## src/rtl/jxadc_probe_mux.sv

```systemverilog
// rtl/jxadc_probe_mux.sv - routes one bank of a wide probe bus to the JXADC PMOD
// Each bank is shown direct, pulse-stretched, toggle-on-edge or frozen.
module jxadc_probe_mux #(
    parameter int CHANNELS  = 32,
    parameter int OUT_WIDTH = 8,
    parameter int STRETCH   = 4,
    localparam int NUM_BANKS = CHANNELS / OUT_WIDTH,
    localparam int BW        = (NUM_BANKS > 1) ? $clog2(NUM_BANKS) : 1,
    localparam int CW        = $clog2(STRETCH + 1)
) (
    input  logic                 clk,
    input  logic                 rst_n,
    input  logic [CHANNELS-1:0]  ch,
    input  logic                 cfg_valid,
    input  logic [BW-1:0]        cfg_bank,
    input  logic [1:0]           cfg_mode,
    output logic                 cfg_ack,
    output logic                 cfg_err,
    output logic [OUT_WIDTH-1:0] JXADC
);

    typedef enum logic [1:0] {
        MODE_DIRECT  = 2'd0,
        MODE_STRETCH = 2'd1,
        MODE_TOGGLE  = 2'd2,
        MODE_FREEZE  = 2'd3
    } mode_t;

    logic [CHANNELS-1:0]           ch_q, ch_qq, rise;
    logic [BW-1:0]                 bank_r;
    mode_t                         mode_r;
    logic [OUT_WIDTH-1:0][CW-1:0]  cnt, cnt_next;
    logic [OUT_WIDTH-1:0]          tg, tg_next;
    logic [OUT_WIDTH-1:0]          sel, sel_rise, out_next;
    logic                          bank_ok, cfg_load;

    // Edges are detected on the whole bus, so switching banks never fakes an edge.
    assign rise     = ch_q & ~ch_qq;
    assign bank_ok  = 32'(cfg_bank) < NUM_BANKS;
    assign cfg_load = cfg_valid && bank_ok;

    always_comb begin
        sel      = '0;
        sel_rise = '0;
        for (int b = 0; b < NUM_BANKS; b++) begin
            if (bank_r == BW'(b)) begin
                sel      = ch_q[b*OUT_WIDTH +: OUT_WIDTH];
                sel_rise = rise[b*OUT_WIDTH +: OUT_WIDTH];
            end
        end
    end

    always_comb begin
        cnt_next = cnt;
        tg_next  = tg;
        out_next = JXADC;
        case (mode_r)
            MODE_DIRECT: out_next = sel;
            MODE_STRETCH: begin
                for (int i = 0; i < OUT_WIDTH; i++) begin
                    if (sel_rise[i])
                        cnt_next[i] = CW'(STRETCH);
                    else if (cnt[i] != '0)
                        cnt_next[i] = cnt[i] - CW'(1);
                    // Edge cycle plus STRETCH-1 counted cycles gives STRETCH high cycles.
                    out_next[i] = sel_rise[i] | (cnt[i] > CW'(1));
                end
            end
            MODE_TOGGLE: begin
                tg_next  = tg ^ sel_rise;
                out_next = tg_next;
            end
            default: out_next = JXADC;
        endcase
    end

    always_ff @(posedge clk or negedge rst_n) begin
        if (!rst_n) begin
            ch_q    <= '0;
            ch_qq   <= '0;
            bank_r  <= '0;
            mode_r  <= MODE_DIRECT;
            cnt     <= '0;
            tg      <= '0;
            JXADC   <= '0;
            cfg_ack <= 1'b0;
            cfg_err <= 1'b0;
        end else begin
            ch_q    <= ch;
            ch_qq   <= ch_q;
            JXADC   <= out_next;
            cfg_ack <= cfg_load;
            cfg_err <= cfg_valid && !bank_ok;
            // A config load discards any same-cycle edge for stretch/toggle state.
            if (cfg_load) begin
                bank_r <= cfg_bank;
                mode_r <= mode_t'(cfg_mode);
                cnt    <= '0;
                tg     <= '0;
            end else begin
                cnt <= cnt_next;
                tg  <= tg_next;
            end
        end
    end

endmodule

```

## config.mk

```make
export PLATFORM = asap7
export DESIGN_NAME = jxadc_probe_mux
export DESIGN_NICKNAME = d
export VERILOG_FILES = /design/src/rtl/jxadc_probe_mux.sv
export SDC_FILE = /design/constraint.sdc
export NUM_CORES = 1
export LEC_CHECK = 0
export BUFFER_PORTS_ARGS = -buffer_cell BUFx2_ASAP7_75t_R
export CORE_MARGIN = 1.2
export CORE_UTILIZATION = 30
export CORNER = BC
export CTS_CLUSTER_DIAMETER = 50
export DETAILED_ROUTE_END_ITERATION = 16
export PLACE_DENSITY_LB_ADDON = 0.2
export SYNTH_ARGS = -nofsm -noshare
export SYNTH_HDL_FRONTEND = slang
export SYNTH_SLANG_ARGS = --single-unit
```

## constraint.sdc

```tcl
# times in ps, capacitances in fF
create_clock -name clk -period 191 [get_ports clk]
set_clock_uncertainty 15 [all_clocks]
set_input_delay 9.55 -clock clk [delete_from_list [all_inputs] [get_ports clk]]
set_output_delay 9.55 -clock clk [all_outputs]
set_load 0.5 [all_outputs]
```

# [Word-level counts from Yosys, hierarchy flattened]
# Index checks and enable logic that the tools add are counted.
[word_totals] register_bits=109 in_bits=39 output_inout_bits=10
[classes] addsub=8 n_lt_le_gt_ge=8 eq_ne=5 mux=29 bitwise=11 reduce_logical=29
[op_table] cell="two-way mux 8 bit" count=10
[op_table] cell="nonzero test 3 bit" count=17
[op_table] cell="two-way mux 24 bit" count=2
[op_table] cell="two-way mux 3 bit" count=16
[op_table] cell="AND 32 bit" count=1
[op_table] cell="NOT 32 bit" count=1
[op_table] cell="> comparator 3 x 1 -> 1 bit (second input constant)" count=8
[op_table] cell="case mux 8 bit (3 select lines)" count=1
[op_table] cell="subtractor 3 x 1 -> 3 bit (second input constant)" count=8
[op_table] cell="AND reduction 2 bit" count=8
[op_table] cell="OR 1 bit" count=8
[op_table] cell="bitwise XOR 8 bit" count=1
[op_table] cell="== test 2 bit (second input constant)" count=3
[op_table] cell="== test 2 x 1 -> 1 bit (second input constant)" count=2
[op_table] cell="logical NOT 2 bit" count=2
[op_table] cell="nonzero test 2 bit" count=2

# [Logic depth before layout (Yosys ltp)]
# Gate-level depths: netlist of the first run.
[depth] ltp_word=9 ltp_mapped=7 depth_no_buf=5

# [Worst setup path after synthesis of the first run]
# No wires, ideal clock.
[synth_timing] kind="register to register" start="reg bank_r[0]" end="reg tg[3]" arrival_ps=186.2 required_ps=161.3 slack_ps=-24.9 stages_incl_launch_ff=7 n_path_buf=2 cell_sequence="DFFASRHQNx1 > BUFx6f > BUFx4f > OR3x1 > NAND3x1 > AND4x1 > OA31x2"
[synth_via] elab_chain_cells=8 word_cells_on_any_way=11 classes_between="eq/ne (3); mux (6); bitwise (1); reduce/logical (1)"
[synth_lines] item="start, declared" line="30" source="logic [BW-1:0] bank_r;"
[synth_lines] item="start signal, assigned" line="96" source="bank_r <= cfg_bank;"
[synth_lines] item="logical NOT 2 bit" line="46" source="if (bank_r == BW'(b)) begin"
[synth_lines] item="two-way mux 8 bit (3 in series)" line="46"
[synth_lines] item="two-way mux 8 bit (*)" line="46"
[synth_lines] item="bitwise XOR 8 bit (*)" line="70" source="tg_next = tg ^ sel_rise;"
[synth_lines] item="two-way mux 8 bit (*)" line="57" source="case (mode_r)"
[synth_lines] item="two-way mux 8 bit (*)" line="95" source="if (cfg_load) begin"
[synth_lines] item="end signal, assigned" line="102" source="tg <= tg_next;"
[synth_lines] item="end, declared" line="33" source="logic [OUT_WIDTH-1:0] tg, tg_next;"
# Every way passes the cells marked *; elsewhere a longest branch is shown, timed or not. The select of a mux whose other input is x is not followed.
# A chain may end at the register's enable or synchronous reset.

# [Worst setup path in the final report of the first run]
[layout_timing] start="reg bank_r[0]" end="reg tg[2]"
# The elaborated chain is that of the path after synthesis.

==> impl_metrics.json, run 1 <==
{
  "portBuffers": 47,
  "startpoint": "bank_r[0]",
  "r2r_start": "bank_r[0]",
  "clk_pin_slew_ps": 24,
  "cts_tree": "done",
  "ios": 49,
  "setup_slack_ps": -26.1,
  "start_util_pct": 31.0,
  "die_h_um": 18.2,
  "hp-class": "primary input to flip-flop",
  "clockRootBuffer": "BUFx4",
  "slew_violations": 0,
  "endpoint_kind": "flip-flop",
  "pre_cts_ws_ps": -23.6,
  "violations": "setup timing",
  "cts_buffer_depth": 2,
  "path_max_fanout": 7,
  "power_leakage_nw": 52.5,
  "clock_latency_ps": 52,
  "nNetsFinal": 932,
  "yosysSeqAreaShare_pct": 55.2,
  "grt_pass1_wl_um": 2810,
  "required_ps": 214,
  "avgRoutedWirePerCell_um": 1.83,
  "dp_hpwl_um": 1190,
  "wirelength_um": 1850,
  "drtAntennaViolNets": 0,
  "worstSetupPathType": "flip-flop to flip-flop",
  "fmax_ghz": 4.61,
  "die_x_um": 18.2,
  "power.density_nw_per_um2": 16300,
  "cp-start-kind": "flip-flop",
  "rows": 57,
  "final_layout_size_suffix_gt1_share_pct": 46.8,
  "cts_made_buffers": 9,
  "netlist_area_um2": 74.9,
  "relSlewSlack_pct": 73.5,
  "vias_per_cell": 6.16,
  "drtIter0Drc": 247,
  "max_cap_viol_count": 0,
  "synthDistinctLibCells": 34,
  "yosys_warnings": 1,
  "coreArea_um2": 242,
  "syn_area_per_cell_um2": 0.155,
  "setup_viol": 39,
  "syn_inst": 482,
  "drc": 0,
  "crit_path_max_incr_delay_ps": 49,
  "vdd_drop_max_mv": 4.66,
  "grt.total_usage_pct": 6.66,
  "hold_violations": 0,
  "crit_chain": "BUFx6f > BUFx12f > AND2x4 > AO221x1 > OA21x2 > AND3x1 > OA21x2",
  "drt_pass1_iterations": 4,
  "num_antenna_cells": 0,
  "cp_data_arrival_time_ps": 240,
  "gr-total-overflow": 0,
  "synth-seq-cells": 109,
  "cpMostUsedCell": "OA21x2",
  "mostFrequentLayoutCells": "BUFx2, DFFASRHQNx1, TIEHIx1, INVx1, BUFx3",
  "finalCritPeriodShare_pct": 114,
  "grt_pass1_vias": 5635,
  "holdCritStartpoint": "cfg_valid",
  "gp_congestion": 0.563,
  "worst_pin_slew_ps": 84.8,
  "grt_max_degree": 58,
  "cpMaxStageDelayCell": "DFFASRHQNx1",
  "mostFrequentLayoutCell": "BUFx2",
  "htreeDepth": 3,
  "syn_to_final_growth_pct": 45.6,
  "tns_ps": -671,
  "rsz0062_at_grt": "yes",
  "routed-via-count": 6237,
  "post-route-min-period_ps": 217,
  "outcome": "complete, but fails checks",
  "cts.sinks": 109,
  "die_area_um2": 331
}
-- power by group --
part | total [mW] | leakage (nW) | switching (mW) | internal (mW)
Sequential | 0.729 | 12.4 | 0.0389 | 0.690
Clock | 0.503 | 1.46 | 0.309 | 0.194
Combinational | 0.544 | 38.7 | 0.251 | 0.293
Total | 1.78 | 52.5 | 0.599 | 1.18
-- sequential cells by signal, summed over array words and instances (netlist names) --
name     flops
JXADC        8
cfg_ack      1
bank_r       2
mode_r       2
cnt         24
ch_q        32
tg           8
ch_qq       32
-- cells by family (layout without fill, tap and decap cells) --
family | after synthesis | in the layout | synth area share [%]
flops | 109 | 109 | 55.2
simple gates | 142 | 142 | 17.4
compound gates | 118 | 118 | 19.2
other cells | 2 | 110 | 0.117
xor+xnor | 2 | 2 | 0.428
buf+inv | 109 | 417 | 7.63
-- path summary, 6_finish.rpt --
check,end,slack [ps],cells past startpoint
max in group asynchronous,cnt[13],78,7
setup reg to reg,tg[2],-26,7
setup / recovery,tg[2],-26,7
hold / removal,cnt[23],1,5
hold reg to reg,ch_qq[16],19,1
min in group asynchronous,ch_qq[23],3,6
-- metrics by stage --
| step | hold WS [ps] | utilization (%) | power [mW] | std cells | area, um^2 |
|---|---|---|---|---|---|
| floorplan | -22.4 | - | 1.03 | 590 | 79.7 |
| global route | 0.305 | 45.1 | 1.84 | 1012 | 109 |
| finish | 1.48 | 45.1 | 1.78 | 1012 | 109 |
| detailed placement | -4.33 | 36.9 | 1.16 | 775 | 89.3 |
| CTS | -38.0 | 43.4 | 1.75 | 960 | 105 |
| global placement | -4.41 | 36.9 | 1.16 | 775 | 89.3 |
-- layer usage --
metal  track usage [%]  share of wire [%]  wire length (um)  up-vias
M3                13.8                 51               942      347
M1                   -                  -                 -     2354
M6                   0                  0                 0        0
M4                1.28                7.9               147       39
M5                1.80                2.3                42        0
M7                   0                  0                 0        -
M2                15.5                 39               718     3497
-- final cells by class --
cell class,count,area (um^2)
tie cells,110,4.81
clock inverters,5,0.714
inverters,88,3.97
multi-input cells,262,28.4
clock buffers,11,1.33
fillers,1155,133
well taps,114,3.32
repair buffers,313,25.1
flip-flops and latches,109,41.3
-- cells in the mapped netlist --
| master | count | share of area, % |
|---|---|---|
| BUFx2 | 14 | 1.4 |
| BUFx3 | 3 | 0.35 |
| AO221x1 | 8 | 1.6 |
| BUFx6f | 3 | 0.58 |
| OA31x2 | 9 | 2.6 |
| INVx2 | 2 | 0.16 |
| AO22x1 | 1 | 0.18 |
| TIEHIx1 | 1 | 0.058 |
| NOR2x1 | 17 | 2.0 |
| NAND2x1 | 28 | 3.3 |
| BUFx4f | 1 | 0.16 |
| OA21x2 | 20 | 2.7 |
| AO211x2 | 2 | 0.62 |
| OR4x1 | 5 | 0.68 |
| AOI211x1 | 2 | 0.47 |
| AND2x2 | 18 | 2.1 |
| OAI21x1 | 7 | 1.1 |
| OA33x2 | 4 | 0.78 |
| OAI22x1 | 2 | 0.39 |
| AOI21x1 | 3 | 0.47 |
| AO32x1 | 18 | 2.8 |
| OA211x2 | 13 | 2.0 |
| NAND3x1 | 4 | 0.86 |
| XNOR2x2 | 2 | 0.43 |
| OR3x1 | 23 | 2.7 |
| OR2x2 | 8 | 0.93 |
| AO33x2 | 1 | 0.19 |
| DFFASRHQNx1 | 109 | 55 |
| AND3x1 | 23 | 2.7 |
| AO21x1 | 28 | 3.3 |
| TIELOx1 | 1 | 0.058 |
| INVx1 | 86 | 5.0 |
| AND4x1 | 15 | 2.0 |
| NAND2x2 | 1 | 0.19 |
-- repair_timing --
action | CTS | global route
endpoints found under the setup margin | 40 | 40
resized for setup | 25 | 6
hold buffers | 161 | 52
pin swaps | 43 | 14
gates cloned | 3 | 0
endpoints found under the hold margin | 167 | 13
setup buffers | 5 | 1
-- worst max-delay path: cells and delay by family, from the launching register on --
family	cells	cell delay, ps
compound gates	3	67
buf+inv	2	35
flops	1	49
simple gates	2	35
Power figures use the tool's default switching activity.
==> inputs of run 2 (changes only) <==
--- a/config.mk
+++ b/config.mk
@@ -13,4 +13,5 @@
 export DETAILED_ROUTE_END_ITERATION = 16
 export PLACE_DENSITY_LB_ADDON = 0.2
+export SLEW_MARGIN = 10
 export SYNTH_ARGS = -nofsm -noshare
 export SYNTH_HDL_FRONTEND = slang
==> constraint.sdc (replaced) <==
# times in ps, capacitances in fF
create_clock -name clk -period 191 [get_ports clk]
set_clock_uncertainty 15 [all_clocks]
set_input_delay 0 -clock clk [delete_from_list [all_inputs] [get_ports clk]]
set_output_delay 0 -clock clk [all_outputs]
set_load 0.5 [all_outputs]
==> impl_metrics.json, run 2 (synthesis gave the netlist of run 1 again) <==
{
  "outcome": "complete, but fails checks",
  "violations": "setup timing",
  "cts.sinks": 109,
  "post-route-min-period_ps": 215,
  "hp-class": "primary input to flip-flop",
  "portBuffers": 47,
  "routed-via-count": 6251,
  "slew_violations": 0,
  "cpMaxStageDelayCell": "DFFASRHQNx1",
  "setup_slack_ps": -23.8,
  "rsz0062_at_grt": "yes",
  "fillers": 1164,
  "drtAntennaViolNets": 0,
  "die_h_um": 18.2,
  "vias_per_cell": 6.05,
  "avgRoutedWirePerCell_um": 1.77,
  "reg_top3": "ch_q (32), ch_qq (32), cnt (24)",
  "path_max_fanout": 5,
  "reg2reg_slack_ps": -24,
  "cp_data_arrival_time_ps": 238,
  "rows": 57,
  "htreeDepth": 3,
  "drtIter0Drc": 158,
  "clk_pin_slew_ps": 24,
  "crit_chain": "BUFx3 > INVx3 > BUFx6f > AND4x1 > OR4x1 > BUFx3 > OR3x1 > OAI21x1",
  "clock_latency_ps": 51,
  "coreArea_um2": 242,
  "endpoint_kind": "flip-flop",
  "dp_hpwl_um": 1170,
  "hold_violations": 0,
  "grt_max_degree": 58,
  "cp-start-kind": "flip-flop",
  "gr-total-overflow": 0,
  "vdd_drop_max_mv": 4.65,
  "finalCritPeriodShare_pct": 112,
  "pre_cts_ws_ps": -22.8,
  "max_cap_viol_count": 0,
  "drc": 0,
  "mostFrequentLayoutCells": "BUFx2, DFFASRHQNx1, TIEHIx1, INVx1, BUFx3",
  "power.density_nw_per_um2": 16100,
  "crit_path_max_incr_delay_ps": 49,
  "cts_made_buffers": 9,
  "wirelength_um": 1830,
  "clockRootBuffer": "BUFx4",
  "grt_pass1_wl_um": 2760,
  "die_area_um2": 331,
  "grt_pass1_vias": 5596,
  "syn_to_final_growth_pct": 47.5,
  "fin_util_pct": 45.7,
  "ios": 49,
  "fmax_ghz": 4.66,
  "worstSetupPathType": "flip-flop to flip-flop",
  "cpMostUsedCell": "BUFx3",
  "nNetsFinal": 955,
  "final_layout_size_suffix_gt1_share_pct": 48.0,
  "drt_pass1_iterations": 4,
  "die_x_um": 18.2,
  "gp_congestion": 0.564,
  "cts_buffer_depth": 2,
  "grt.total_usage_pct": 6.50,
  "setup_viol": 37,
  "worst_pin_slew_ps": 101,
  "cts_tree": "done",
  "num_antenna_cells": 0,
  "relSlewSlack_pct": 68.5,
  "start_util_pct": 31.0,
  "mostFrequentLayoutCell": "BUFx2",
  "power_leakage_nw": 53.3,
  "tns_ps": -628,
  "required_ps": 214
}
## run 2: power by group
group / internal [mW] / leakage (nW) / switching, mW
combinational: 0.298 / 39.5 / 0.252
sequential: 0.690 / 12.4 / 0.0383
clock: 0.199 / 1.40 / 0.296
## run 2: final cells by class
| cell class | count | area (um^2) | share of cell area, % |
|---|---|---|---|
| Tap cell | 114 | 3.32 | 3.01 |
| Clock inverter | 4 | 0.554 | 0.502 |
| Tie cell | 110 | 4.81 | 4.36 |
| Clock buffer | 11 | 1.39 | 1.25 |
| Sequential cell | 109 | 41.3 | 37.4 |
| Multi-Input combinational cell | 263 | 28.6 | 25.9 |
| Timing Repair Buffer | 335 | 26.5 | 24.0 |
| Inverter | 88 | 3.92 | 3.55 |
## run 2: path summary, 6_finish.rpt
path | depth (start not counted) | start | to
max | 8 | bank_r[1] | cnt[21]
max in group asynchronous | 8 | rst_n | cnt[16]
min | 7 | ch[17] | ch_q[17]
min in group asynchronous | 8 | rst_n | ch_q[31]
min reg2reg | 1 | ch_q[7] | ch_qq[7]
max reg2reg | 8 | bank_r[1] | cnt[21]
## run 2: metal layers
layer	track usage, %	wire length, um	vias up
M1	-	-	2400
M2	15.1	745	3544
M3	13.7	940	273
M4	1.32	111	34
M5	1.49	36	0
M6	0	0	0
M7	0	0	-
## run 2: per-stage QoR
stage	power [mW]	instance area (um^2)	hold WS, ps	cells
6_report	1.77	110	1.93	1034
3_3_place_gp	1.16	89.3	-14.0	774
4_1_cts	1.73	104	-47.3	960
5_1_grt	1.83	110	0.344	1034
2_1_floorplan	1.03	79.7	-31.9	590
3_5_place_dp	1.16	89.3	-13.9	774
## run 2: critical path, delay by kind of cell (launching register included)
kind / cells / cell delay (ps)
simple gates: 3 / 70
buf+inv: 4 / 60
flops: 1 / 49
compound gates: 1 / 6
## run 2: repair_timing
item                                   CTS  global route
hold buffers                           163            70
pin swaps                                2            29
resized for setup                       11            15
gates cloned                             2             1
endpoints found under the hold margin  163            20
setup endpoints to repair               39            39
setup buffers                            6             3
==> inputs of run 3 (changes only) <==
Settings changed: REMOVE_ABC_BUFFERS set to 1.
==> impl_metrics.json, run 3 (synthesis gave the netlist of run 1 again) <==
{
  "outcome": "complete, but fails checks",
  "violations": "setup timing",
  "drtIter0Drc": 102,
  "avgRoutedWirePerCell_um": 1.76,
  "die_h_um": 18.2,
  "grt_pass1_vias": 5702,
  "endpoint_kind": "flip-flop",
  "placed_area_um2": 89.3,
  "drt_pass1_iterations": 4,
  "power_leakage_nw": 52.1,
  "pre_cts_ws_ps": -28.2,
  "clockRootBuffer": "BUFx4",
  "cts_tree": "done",
  "post-route-min-period_ps": 213,
  "fin_util_pct": 45.0,
  "drc": 0,
  "rows": 57,
  "vias_per_cell": 6.04,
  "gr-total-overflow": 0,
  "worst_pin_slew_ps": 83.9,
  "place_inst": 777,
  "final_layout_size_suffix_gt1_share_pct": 46.8,
  "tns_ps": -555,
  "gp_congestion": 0.571,
  "path_max_fanout": 5,
  "ios": 49,
  "worstSetupPathType": "flip-flop to flip-flop",
  "setup_slack_ps": -22.1,
  "relSlewSlack_pct": 73.8,
  "finalNonFillerCells": 1022,
  "dp_hpwl_um": 1230,
  "grt.total_usage_pct": 6.59,
  "cp-start-kind": "flip-flop",
  "power.density_nw_per_um2": 16000,
  "mostFrequentLayoutCells": "BUFx2, DFFASRHQNx1, TIEHIx1, INVx1, BUFx3",
  "drtAntennaViolNets": 0,
  "fin_total_pwr_mw": 1.74,
  "grt_max_degree": 34,
  "coreArea_um2": 242,
  "hp-class": "primary input to async pin",
  "reg_top3": "ch_q (32), ch_qq (32), cnt (24)",
  "portBuffers": 47,
  "num_antenna_cells": 0,
  "finalCritPeriodShare_pct": 112,
  "fmax_ghz": 4.69,
  "routed-via-count": 6172,
  "cp_data_arrival_time_ps": 234,
  "start_util_pct": 31.0,
  "clock_latency_ps": 51,
  "mostFrequentLayoutCell": "BUFx2",
  "cts_made_buffers": 9,
  "wirelength_um": 1800,
  "rsz0062_at_grt": "yes",
  "vdd_drop_max_mv": 4.79,
  "setup_viol": 38,
  "cts_buffer_depth": 2,
  "cts.sinks": 109,
  "clk_pin_slew_ps": 22,
  "die_x_um": 18.2,
  "grt_pass1_wl_um": 2790,
  "required_ps": 212,
  "hold_violations": 0,
  "fin_hold_ws_ps": 0.501,
  "die_area_um2": 331,
  "syn_to_final_growth_pct": 45.2,
  "nNetsFinal": 943,
  "stdcell_area_um2": 109,
  "htreeDepth": 3,
  "max_cap_viol_count": 0,
  "slew_violations": 0
}
## run 3: report_power, final
group          internal [mW]  total (mW)  switching [mW]
Combinational          0.295       0.543           0.249
Sequential             0.690       0.729          0.0385
Clock                  0.188       0.473           0.285
Total                   1.17        1.74           0.572
## run 3: layer usage
layer  routed length (um)  track usage [%]
M7                      0                0
M6                      0                0
M5                     47             1.64
M4                    111             1.38
M3                    923             13.9
M2                    716             15.0
## run 3: critical path, cell delays in order (launching register included)
cell and delay [ps]:
DFFASRHQNx1 45, BUFx6f 18, INVx3 8, BUFx6f 15, AND4x1 13, OR4x1 30, BUFx3 17, XNOR2x2 20
OA211x2 18
## run 3: final timing paths
kind | start | endpoint | slack (ps) | cells after the start
setup / recovery | bank_r[0] | JXADC[7] | -22 | 8
hold / removal | rst_n | ch_qq[1] | 0.5 | 6
setup reg to reg | bank_r[0] | JXADC[7] | -22 | 8
hold reg to reg | ch_q[21] | ch_qq[21] | 17 | 1
max in group asynchronous | rst_n | cnt[8] | 96 | 7
min in group clk | ch[30] | ch_q[30] | 1 | 7
## run 3: cell type report
| cell class | instances | area (um^2) |
|---|---|---|
| Inverter | 88 | 3.91 |
| Tie cell | 110 | 4.81 |
| Timing Repair Buffer | 324 | 25.7 |
| Clock inverter | 3 | 0.233 |
| Tap cell | 114 | 3.32 |
| Sequential cell | 109 | 41.3 |
| Multi-Input combinational cell | 262 | 28.1 |
| Clock buffer | 12 | 1.40 |
| Fill cell | 1222 | 133 |
## run 3: repair_timing
action	CTS	global route
endpoints found under the hold margin	166	15
setup endpoints to repair	38	39
hold buffers	161	58
gates resized for setup	16	6
pin swaps	27	12
gates cloned	3	0
setup buffers	7	1
